$ cat src/rtl/chacha_qr_core.sv
// Iterative ChaCha quarter-round engine: one ARX step per clock, four steps per
// quarter-round, NUM_QR quarter-rounds back-to-back per start.
module chacha_qr_core #(
   parameter int NUM_QR = 1
) (
   input  logic        clk,
   input  logic        rst_n,
   input  logic        start,
   input  logic        abort,
   input  logic [31:0] a_in,
   input  logic [31:0] b_in,
   input  logic [31:0] c_in,
   input  logic [31:0] d_in,
   output logic        busy,
   output logic        done,
   output logic [31:0] a_out,
   output logic [31:0] b_out,
   output logic [31:0] c_out,
   output logic [31:0] d_out
);

   typedef enum logic [1:0] {
      IDLE = 2'd0,
      RUN  = 2'd1,
      DONE = 2'd2
   } state_t;

   localparam logic [4:0] LAST_QR = 5'(NUM_QR - 1);

   state_t      state_r, state_s;
   logic [31:0] wa_r, wb_r, wc_r, wd_r;
   logic [31:0] na_s, nb_s, nc_s, nd_s;
   logic [31:0] sum_ab_s, sum_cd_s;
   logic [1:0]  step_r;
   logic [4:0]  qr_r;
   logic        last_step_s;
   logic        accept_s;
   logic        advance_s;
   logic        busy_s, done_s;
   logic        busy_r, done_r;
   logic [31:0] a_out_r, b_out_r, c_out_r, d_out_r;

   function automatic logic [31:0] rotl(input logic [31:0] x, input logic [4:0] n);
      return (x << n) | (x >> (6'd32 - {1'b0, n}));
   endfunction

   assign sum_ab_s    = wa_r + wb_r;
   assign sum_cd_s    = wc_r + wd_r;
   assign last_step_s = (step_r == 2'd3) && (qr_r == LAST_QR);
   assign accept_s    = (state_r != RUN) && start;
   assign advance_s   = (state_r == RUN) && !abort;

   // State register.
   always_ff @(posedge clk or negedge rst_n) begin
      if (!rst_n) begin
         state_r <= IDLE;
      end else begin
         state_r <= state_s;
      end
   end

   // Next-state decode; abort in RUN takes priority over completion.
   always_comb begin
      state_s = state_r;
      case (state_r)
         IDLE: begin
            if (start) state_s = RUN;
            else       state_s = IDLE;
         end
         RUN: begin
            if (abort)            state_s = IDLE;
            else if (last_step_s) state_s = DONE;
            else                  state_s = RUN;
         end
         DONE: begin
            if (start) state_s = RUN;
            else       state_s = IDLE;
         end
         default: state_s = IDLE;
      endcase
   end

   // Output decode from the upcoming state, registered below.
   always_comb begin
      busy_s = 1'b0;
      done_s = 1'b0;
      case (state_s)
         IDLE:    begin busy_s = 1'b0; done_s = 1'b0; end
         RUN:     begin busy_s = 1'b1; done_s = 1'b0; end
         DONE:    begin busy_s = 1'b0; done_s = 1'b1; end
         default: begin busy_s = 1'b0; done_s = 1'b0; end
      endcase
   end

   // Handshake output registers.
   always_ff @(posedge clk or negedge rst_n) begin
      if (!rst_n) begin
         busy_r <= 1'b0;
         done_r <= 1'b0;
      end else begin
         busy_r <= busy_s;
         done_r <= done_s;
      end
   end

   // One ARX step of the quarter-round selected by the step counter.
   always_comb begin
      na_s = wa_r;
      nb_s = wb_r;
      nc_s = wc_r;
      nd_s = wd_r;
      case (step_r)
         2'd0: begin na_s = sum_ab_s; nd_s = rotl(wd_r ^ sum_ab_s, 5'd16); end
         2'd1: begin nc_s = sum_cd_s; nb_s = rotl(wb_r ^ sum_cd_s, 5'd12); end
         2'd2: begin na_s = sum_ab_s; nd_s = rotl(wd_r ^ sum_ab_s, 5'd8);  end
         2'd3: begin nc_s = sum_cd_s; nb_s = rotl(wb_r ^ sum_cd_s, 5'd7);  end
         default: begin na_s = wa_r; nb_s = wb_r; nc_s = wc_r; nd_s = wd_r; end
      endcase
   end

   // Working registers and step/round counters.
   always_ff @(posedge clk or negedge rst_n) begin
      if (!rst_n) begin
         wa_r   <= 32'd0;
         wb_r   <= 32'd0;
         wc_r   <= 32'd0;
         wd_r   <= 32'd0;
         step_r <= 2'd0;
         qr_r   <= 5'd0;
      end else if (accept_s) begin
         wa_r   <= a_in;
         wb_r   <= b_in;
         wc_r   <= c_in;
         wd_r   <= d_in;
         step_r <= 2'd0;
         qr_r   <= 5'd0;
      end else if (advance_s) begin
         wa_r   <= na_s;
         wb_r   <= nb_s;
         wc_r   <= nc_s;
         wd_r   <= nd_s;
         step_r <= step_r + 2'd1;
         if ((step_r == 2'd3) && !last_step_s) qr_r <= qr_r + 5'd1;
      end
   end

   // Result registers update only on the completion edge.
   always_ff @(posedge clk or negedge rst_n) begin
      if (!rst_n) begin
         a_out_r <= 32'd0;
         b_out_r <= 32'd0;
         c_out_r <= 32'd0;
         d_out_r <= 32'd0;
      end else if (advance_s && last_step_s) begin
         a_out_r <= na_s;
         b_out_r <= nb_s;
         c_out_r <= nc_s;
         d_out_r <= nd_s;
      end
   end

   assign busy  = busy_r;
   assign done  = done_r;
   assign a_out = a_out_r;
   assign b_out = b_out_r;
   assign c_out = c_out_r;
   assign d_out = d_out_r;

endmodule

$ cat config.mk
export PLATFORM = ihp-sg13g2
export DESIGN_NAME = chacha_qr_core
export DESIGN_NICKNAME = d
export VERILOG_FILES = /design/src/rtl/chacha_qr_core.sv
export SDC_FILE = /design/constraint.sdc
export NUM_CORES = 1
export LEC_CHECK = 0
export BUFFER_PORTS_ARGS = -buffer_cell sg13g2_buf_4
export CAP_MARGIN = 20
export CORE_MARGIN = 22
export CORE_UTILIZATION = 59
export DETAILED_ROUTE_END_ITERATION = 12
export PLACE_DENSITY = 0.86
export SLEW_MARGIN = 10
export SYNTH_ARGS = -nofsm -noshare
export SYNTH_HDL_FRONTEND = slang
export SYNTH_SLANG_ARGS = --single-unit
export TNS_END_PERCENT = 50
$ cat constraint.sdc
create_clock -name clk -period 2.7 [get_ports clk]
set_clock_uncertainty 0.15 [all_clocks]
set_input_delay 0.27 -clock clk [delete_from_list [all_inputs] [get_ports clk]]
set_output_delay 0.27 -clock clk [all_outputs]
set_load 0.01 [all_outputs]
==> metrics.md, run 1 <==
| Metric | Value |
|---|---|
| Synth-to-Final Area Change | `18.5%` |
| Cells after Synth | `2,137` |
| Die ar. | `75,600 sq um` |
| Least-Margin Pin Slew | `715 ps` |
| All-Layer GR Usage | `0.154` |
| Post-synth top area share | `0.413` |
| Rows | `60` |
| Ant diodes | `0` |
| Critical path class | `flop to flop` |
| Metal2 WL | `40,300 um` |
| ANT nets after route | `0` |
| Grt ovf | `0` |
| Hold path depth | `3` |
| Initial antenna violation count | `0` |
| Hold Path Origin | `b_in[14]` |
| Most frequent cells in the layout | `o21ai_1 (280), dfrbpq_1 (265), buf_4 (263)` |
| Worst setup EP type | `flop` |
| Largest net degree at the start of global routing | `9` |
| Clock Latency Late Sink | `310 ps` |
| Synthesized area | `31,500 sq um` |
| Dominant synthesized flop cell | `dfrbpq_1` |
| Pre-CTS setup slack | `84.3 ps` |
| Detailed Routing Iterations Pass 1 | `7` |
| Initial DRC Count | `1,842` |
| Ports | `262` |
| Hold Violations, Final | `0` |
| CTS tree | `done` |
| Inserted Clock Buffers | `43` |
| Post-Syn Area per Cell | `14.7 sq um` |
| WL Metal3 | `39,600 um` |
| Vias/cell | `7.26` |
| Rel. slew slack | `0.715` |
| Synthesized flop and latch total | `265` |
| Worst EP arrival | `2660 ps` |
| Final-report setup violation count | `0` |
| Yosys Warn Count | `1` |
| Hold WC Path Type | `input pin to flop` |
| Drt drc | `0` |
| Final #Nets | `2,579` |
| Clock Tree Buf Depth | `3` |
| Via count | `17,806` |
| Post-synthesis sequential area ratio | `0.413` |
| Die Y | `275 um` |
| Final Cycle Share | `0.981` |
| Crit path launch | `wd_r[3]` |
| Die X | `275 um` |
| Area leader, netlist | `dfrbpq_1` |
| Worst reg2reg path depth | `15` |
| RePlAce Congestion | `0.622` |
| Post-layout util | `0.714` |
| Synth Net Count | `2,269` |
| Main area contributors after synthesis | `dfrbpq_1 (41%), xnor2_1 (8.9%), o21ai_1 (8.1%)` |
| Final wirelength | `91,800 um` |
| Tapcells | `0` |
| DR WL Metal4 | `11,000 um` |
| Reg-to-reg startpoint | `wd_r[3]` |
| H-Tree Depth | `3` |
| Min setup slack post-route | `50.6 ps` |
| Tmin final | `2650 ps` |
| Peak Freq | `377 MHz` |
| Final Max Tran Viols | `0` |
| Hold WS | `24.4 ps` |
| Vias in the first global route | `16,686` |
| First-pass GRT wire length | `132,000 um` |
| Outcome | `finished, final reports clean` |
| Max-fanout violation count | `0` |
| Netlist cell types | `33` |
| Core Region | `52,300 sq um` |
| Clock-pin slew on the worst setup and hold paths | `30 ps` |
| Critical path launch point type | `flop` |
| CTS Root Cell | `buf_8` |
| Num Clock Sinks | `265` |
| WL per Instance | `37.4 um` |
| WP data required | `2710 ps` |
| Starting Density | `0.602` |
| Fraction of layout cells with a size suffix above 1 | `0.137` |
| DPL Wire Length | `74,800 um` |
| CP max FO | `7` |
| Most common cell after layout, fill and taps aside | `o21ai_1` |
| Total of max-cap violations | `0` |
| # port buffers | `261` |
## synthesized netlist by cell type, drive strengths merged, types with 14 or more instances
cell type / instances
dfrbpq: 265
and3: 14
inv: 93
nor3: 37
a21oi: 115
nand2: 211
nand3: 44
a21o: 39
buf: 267
mux2: 61
a22oi: 115
xor2: 69
xnor2: 192
nor2: 154
nand2b: 24
nand4: 14
o21ai: 280
a221oi: 35
and2: 40
or2: 24
## registers in the layout, summed over array words and instances (netlist names)
| name | cells |
|---|---|
| c_out | 32 |
| wb_r | 32 |
| done | 1 |
| step_r | 2 |
| state_r | 1 |
| wc_r | 32 |
| a_out | 32 |
| d_out | 32 |
| wd_r | 32 |
| b_out | 32 |
| qr_r | 5 |
| wa_r | 32 |
## cell type report
cell class	count	area, sq um
clock inverter	1	5.44
inverter	93	506
timing repair buffer	532	5930
fill	2251	15000
clock buffer	50	2070
sequential	265	13000
multi-input combinational	1512	15800
## per-stage QoR
step	cell area (sq um)	instances	setup TNS, ps
floorplan	31500	2137	0
global placement	34900	2381	0
detailed placement	34900	2381	0
CTS	37200	2443	0
global route	37300	2453	-157
finish	37300	2453	0
## path summary, 6_finish.rpt
kind | end | slack [ps]
worst max-delay path | wb_r[3] | 50
worst max register to register | wb_r[3] | 50
worst min-delay path | wb_r[14] | 20
worst min register to register | c_out[10] | 130
max in group asynchronous | a_out[24] | 1500
min in group asynchronous | c_out[10] | 160
## cells by family (layout without fill, tap and decap cells)
family,Yosys count,in the layout,share of synthesized area
flip-flops,265,265,0.413
multiplexers,61,61,0.0352
AO/OA/AOI/OAI,584,584,0.186
buffers and inverters,360,676,0.0856
XOR/XNOR,261,261,0.120
AND/OR/NAND/NOR,606,606,0.160
## worst max-delay path, cell delays in order (launching register included)
cell and delay (ps):
dfrbpq_1 260, a21o_1 160, a21oi_1 120, nand4_1 120, buf_4 120, a221oi_1 260
or2_1 160, a221oi_1 110, buf_2 130, nor3_1 170, or4_1 160, xnor2_1 130
xor2_1 150, buf_2 130, o21ai_1 80, o21ai_1 110
## timing repair
| item | in CTS | in global routing |
|---|---|---|
| setup buffers | 0 | 8 |
| setup endpoints to repair | 0 | 24 |
| resized for setup | 0 | 1 |
| endpoints found under the hold margin | 11 | 2 |
| hold buffers | 11 | 2 |
## layer usage
layer,part of all wire,global-route usage
Metal2,0.44,0.366
Metal3,0.43,0.239
Metal4,0.12,0.0264
Metal5,0.0097,0.000541
Power of run 1 is left out: the tool's default activity adds up to more than one toggle a clock period on the data nets, which glitch-free logic cannot reach.
==> run 2, diff against run 1 <==
==> constraint.sdc (replaced) <==
create_clock -name clk -period 2.8 [get_ports clk]
set_clock_uncertainty 0.15 [all_clocks]
set_input_delay 0.56 -clock clk [delete_from_list [all_inputs] [get_ports clk]]
set_output_delay 0.56 -clock clk [all_outputs]
set_load 0.01 [all_outputs]
==> metrics.md, run 2 (synthesis results as in run 1) <==
| Metric | Value |
|---|---|
| Final wirelength | `90,900 um (-1.0%)` |
| Final #Nets | `2,543 (-1.4%)` |
| Final Max Tran Viols | `0 (unchanged)` |
| DPL Wire Length | `74,200 um (-0.76%)` |
| Max incr delay on CP | `300 ps (+40 ps)` |
| All-Layer GR Usage | `0.152 (-0.00208)` |
| Critical path class | `flop to flop` |
| Tapcells | `0 (unchanged)` |
| Ant diodes | `0 (unchanged)` |
| Final-report setup violation count | `0 (unchanged)` |
| Most common cell after layout, fill and taps aside | `o21ai_1` |
| Vias in the first global route | `16,544 (-0.85%)` |
| Post-Route Setup TNS | `0 ps (unchanged)` |
| Drt drc | `0 (unchanged)` |
| Crit-path slowest cell | `dfrbpq_1` |
| Inserted Clock Buffers | `43 (unchanged)` |
| Hold Violations, Final | `0 (unchanged)` |
| Multi-input logic area | `15,800 sq um (unchanged)` |
| Starting Density | `0.602 (unchanged)` |
| Vias/cell | `7.27 (about the same)` |
| CP dominant cell by count | `o21ai_1` |
| Sequential cell area | `13,000 sq um (about the same)` |
| Die Y | `275 um (unchanged)` |
| Grt ovf | `0 (unchanged)` |
| CP max FO | `5 (-2)` |
| Post-layout util | `0.706 (-0.00774)` |
| Core Region | `52,300 sq um (unchanged)` |
| Hold WC Path Type | `flop to flop` |
| Initial DRC Count | `1,904 (+3.4%)` |
| Peak Freq | `366 MHz (-3.1%)` |
| CTS Root Cell | `buf_8` |
| ANT nets after route | `0 (unchanged)` |
| Worst EP arrival | `2770 ps (+110 ps)` |
| Clock Latency Late Sink | `310 ps (about the same)` |
| Critical path launch point type | `flop` |
| Worst setup EP type | `flop` |
| Initial antenna violation count | `0 (unchanged)` |
| Die X | `275 um (unchanged)` |
| # fillers | `2,312 (+2.7%)` |
| Rel. slew slack | `0.739 (+0.0240)` |
| WP data required | `2830 ps (+120 ps)` |
| RePlAce Congestion | `0.593 (-4.6%)` |
| Tmin final | `2730 ps (+83.7 ps)` |
| # port buffers | `261 (unchanged)` |
| Total of max-cap violations | `0 (unchanged)` |
| Synth-to-Final Area Change | `17.2%` |
| Largest net degree at the start of global routing | `9 (unchanged)` |
| WL per Instance | `37.6 um (+0.44%)` |
| Outcome | `finished, final reports clean` |
| WL Metal3 | `38,600 um (-2.4%)` |
| First-pass GRT wire length | `131,000 um (-1.4%)` |
| Clock-pin slew on the worst setup and hold paths | `30 ps (about the same)` |
| Post-DP Area | `34,800 sq um (-0.42%)` |
| Cells along the critical path | `nand3_1 -> a221oi_1 -> o21ai_1 -> and4_1 -> o21ai_1 -> nand2_2 -> o21ai_1 -> a22oi_1 -> o21ai_1 -> buf_1 -> a21oi_1 -> nor3_1 -> o21ai_1` |
| H-Tree Depth | `3 (unchanged)` |
| Num Clock Sinks | `265 (unchanged)` |
| Max-fanout violation count | `0 (unchanged)` |
| Least-Margin Pin Slew | `655 ps (-60.3 ps)` |
| CTS tree | `done` |
| Die ar. | `75,600 sq um (unchanged)` |
| Clock Tree Buf Depth | `3 (unchanged)` |
| Rows | `60 (unchanged)` |
| Detailed Routing Iterations Pass 1 | `5 (-2)` |
| Ports | `262 (unchanged)` |
| DR WL Metal4 | `10,700 um (-3.5%)` |
| Final Cycle Share | `0.976 (-0.00513)` |
| Metal2 WL | `40,500 um (+0.53%)` |
| Fin area | `36,900 sq um (-1.1%)` |
| Fraction of layout cells with a size suffix above 1 | `0.139 (+0.00203)` |
| Most frequent cells in the layout | `o21ai_1 (280), dfrbpq_1 (264), buf_4 (261)` |
| Via count | `17,561 (-1.4%)` |
## run 2: path summary, 6_finish.rpt
kind                                 from         to  slack (ps)  cells after the start
worst max-delay path              wb_r[1]   wd_r[15]          70                     13
worst min-delay path            c_out[27]  c_out[27]         130                      2
worst max register to register    wb_r[1]   wd_r[15]          70                     13
worst min register to register  c_out[27]  c_out[27]         130                      2
max in group asynchronous           rst_n   a_out[2]        1310                      5
min in group asynchronous           rst_n   c_out[8]         330                      1
## run 2: through the flow
step	worst slack [ps]	instances	hold slack, ps
after floorplan	624	2137	137
after global placement	222	2363	126
after detailed placement	59.1	2363	129
after CTS	22.1	2414	137
after global routing	-29.4	2417	150
final	66.9	2417	135
## run 2: worst max-delay path, delay by kind of cell (launching register included)
family | cells | cell delay (ps)
AOI/OAI and AO/OA | 8 | 1400
and+or+nand+nor | 4 | 630
DFF | 1 | 300
buffers and inverters | 1 | 130
## run 2: layout make-up
type                    count  share of cell area
repair buffers            496               0.150
clock inverters             1            0.000148
clock buffers              50              0.0562
multi-input cells        1512               0.428
flip-flops and latches    265               0.352
inverters                  93              0.0137
## run 2: layer usage
| metal | part of all wire | track usage | up-vias |
|---|---|---|---|
| Metal1 | - | - | 7950 |
| Metal2 | 0.45 | 0.363 | 8090 |
| Metal3 | 0.43 | 0.232 | 1424 |
| Metal4 | 0.12 | 0.0251 | 97 |
| Metal5 | 0.012 | 0.00289 | - |
## run 2: timing repair
action / 4_1_cts / 5_1_grt
setup endpoints to repair: 0 / 8
hold buffers: 0 / 0
gates resized for setup: 0 / 2
setup buffers: 0 / 3
Power of run 2 is left out for the same reason.
==> run 3, diff against run 2 <==
==> constraint.sdc (replaced) <==
create_clock -name clk -period 2.8 [get_ports clk]
set_clock_uncertainty 0.15 [all_clocks]
set_input_delay 0.28 -clock clk [delete_from_list [all_inputs] [get_ports clk]]
set_output_delay 0.28 -clock clk [all_outputs]
set_load 0.01 [all_outputs]
==> metrics.md, run 3 (synthesis results as in run 1) <==
| Metric | Value |
|---|---|
| Initial DRC Count | `1,948 (+2.3%)` |
| Clock-pin slew on the worst setup and hold paths | `30 ps (about the same)` |
| Most frequent cells in the layout | `o21ai_1 (280), buf_4 (263), dfrbpq_1 (262)` |
| Final Max Tran Viols | `0 (unchanged)` |
| CTS Root Cell | `buf_8` |
| Metal2 WL | `39,500 um (-2.4%)` |
| Most common cell after layout, fill and taps aside | `o21ai_1` |
| Detailed Routing Iterations Pass 1 | `5 (unchanged)` |
| Final wirelength | `90,400 um (-0.48%)` |
| RePlAce Congestion | `0.620 (+4.5%)` |
| Final non-filler cell total | `2,429 (+0.50%)` |
| Grt ovf | `0 (unchanged)` |
| Max-fanout violation count | `0 (unchanged)` |
| Final-report setup violation count | `0 (unchanged)` |
| Clock Latency Late Sink | `310 ps (about the same)` |
| CP delay by family, top | `compound AO/OA/AOI/OAI gates` |
| Cells along the critical path | `nand2_1 -> a221oi_1 -> nand3_1 -> and4_1 -> o21ai_1 -> nand2_2 -> o21ai_1 -> a22oi_1 -> o21ai_1 -> nand3_1 -> a221oi_1 -> nand3b_1` |
| Tapcells | `0 (unchanged)` |
| # port buffers | `261 (unchanged)` |
| Hold Violations, Final | `0 (unchanged)` |
| Drt drc | `0 (unchanged)` |
| Worst reg2reg setup slack | `70 ps (about the same)` |
| All-Layer GR Usage | `0.151 (-0.00109)` |
| WL Metal3 | `39,600 um (+2.6%)` |
| WL per Instance | `37.2 um (-0.97%)` |
| First-pass GRT wire length | `130,000 um (-0.57%)` |
| Starting Density | `0.602 (unchanged)` |
| Tmin final | `2730 ps (-0.352 ps)` |
| Max incr delay on CP | `310 ps (about the same)` |
| Synth-to-Final Area Change | `17.6%` |
| Die Y | `275 um (unchanged)` |
| H-Tree Depth | `3 (unchanged)` |
| Fraction of layout cells with a size suffix above 1 | `0.136 (-0.00233)` |
| Worst setup EP type | `flop` |
| Via count | `17,724 (+0.93%)` |
| Vias in the first global route | `16,549 (+0.030%)` |
| Crit-path slowest cell | `dfrbpq_1` |
| CP dominant cell by count | `o21ai_1` |
| Die ar. | `75,600 sq um (unchanged)` |
| Critical path launch point type | `flop` |
| Hold WS | `33.3 ps (-102 ps)` |
| Die X | `275 um (unchanged)` |
| Peak Freq | `366 MHz (about the same)` |
| CTS tree | `done` |
| Final Cycle Share | `0.976 (about the same)` |
| Outcome | `finished, final reports clean` |
| Total of max-cap violations | `0 (unchanged)` |
| ANT nets after route | `0 (unchanged)` |
| Critical path class | `flop to flop` |
| Worst path bufs/invs | `0 (-1)` |
| Inserted Clock Buffers | `43 (unchanged)` |
| Rel. slew slack | `0.731 (-0.00823)` |
| CP max FO | `7 (+2)` |
| Initial antenna violation count | `0 (unchanged)` |
| Num Clock Sinks | `265 (unchanged)` |
| Clock Tree Buf Depth | `3 (unchanged)` |
| DPL Wire Length | `73,600 um (-0.82%)` |
| Largest net degree at the start of global routing | `9 (unchanged)` |
| Final #Nets | `2,555 (+0.47%)` |
| Core Region | `52,300 sq um (unchanged)` |
| Ant diodes | `0 (unchanged)` |
| DR WL Metal4 | `10,800 um (+1.6%)` |
| Hold WC Path Type | `input pin to flop` |
| Least-Margin Pin Slew | `675 ps (+20.6 ps)` |
| Worst EP arrival | `2770 ps (about the same)` |
| Rows | `60 (unchanged)` |
| WP data required | `2830 ps (about the same)` |
| Dpl cells | `2,365 (+0.085%)` |
| Vias/cell | `7.30 (+0.43%)` |
| Ports | `262 (unchanged)` |
==> run 3: cell types whose count changed in the layout (fill, tap and decap cells not counted), moves of 2 or more <==
cell	delta
buf_1	+13
buf_2	-7
dlygate4sd3_1	+4
buf_4	+2
dfrbpq_1	-2
dfrbpq_2	+2
==> run 3: layout make-up <==
class,count,area [sq um]
Inverter,93,506
Timing Repair Buffer,508,5640
Clock inverter,1,5.44
Clock buffer,50,2070
Multi-Input combinational cell,1512,15800
Sequential cell,265,13000
Fill cell,2330,15200
==> run 3: stage by stage <==
stage	cell area (sq um)	utilization	worst slack (ps)	TNS [ps]
2_1_floorplan	31500	-	624	0
3_3_place_gp	34800	0.666	206	0
3_5_place_dp	34800	0.666	65.0	0
4_1_cts	36900	0.707	34.2	0
5_1_grt	37000	0.708	-16.4	-16.4
6_report	37000	0.708	67.2	0
==> run 3: layer usage <==
metal	GRT usage	up-vias	share of wire
Metal3	0.235	1410	0.44
Metal1	-	7987	-
Metal4	0.0200	55	0.12
Metal5	0	-	0.0051
Metal2	0.363	8272	0.44
==> run 3: worst reg2reg max path: stages, from the launching register on <==
cell      delay, ps
dfrbpq_1        310
nand2_1         140
a221oi_1        260
nand3_1         160
and4_1          170
o21ai_1         190
nand2_2          70
o21ai_1         160
a22oi_1         200
o21ai_1         230
nand3_1         230
a221oi_1        220
nand3b_1        130
==> run 3: final timing paths <==
| path | end | from | cells after the start |
|---|---|---|---|
| worst max-delay path | wa_r[31] | wb_r[2] | 12 |
| worst min-delay path | wa_r[12] | a_in[12] | 3 |
| worst max register to register | wa_r[31] | wb_r[2] | 12 |
| worst min register to register | c_out[30] | c_out[30] | 2 |
| max in group asynchronous | wb_r[0] | rst_n | 5 |
| min in group asynchronous | c_out[12] | rst_n | 2 |
==> run 3: repair_timing <==
action                     CTS  global route
setup buffers                0             9
resized for setup            0             3
setup endpoints to repair    0             8
hold endpoints to repair     4             0
hold buffers                 4             0
Power of run 3 is left out for the same reason.
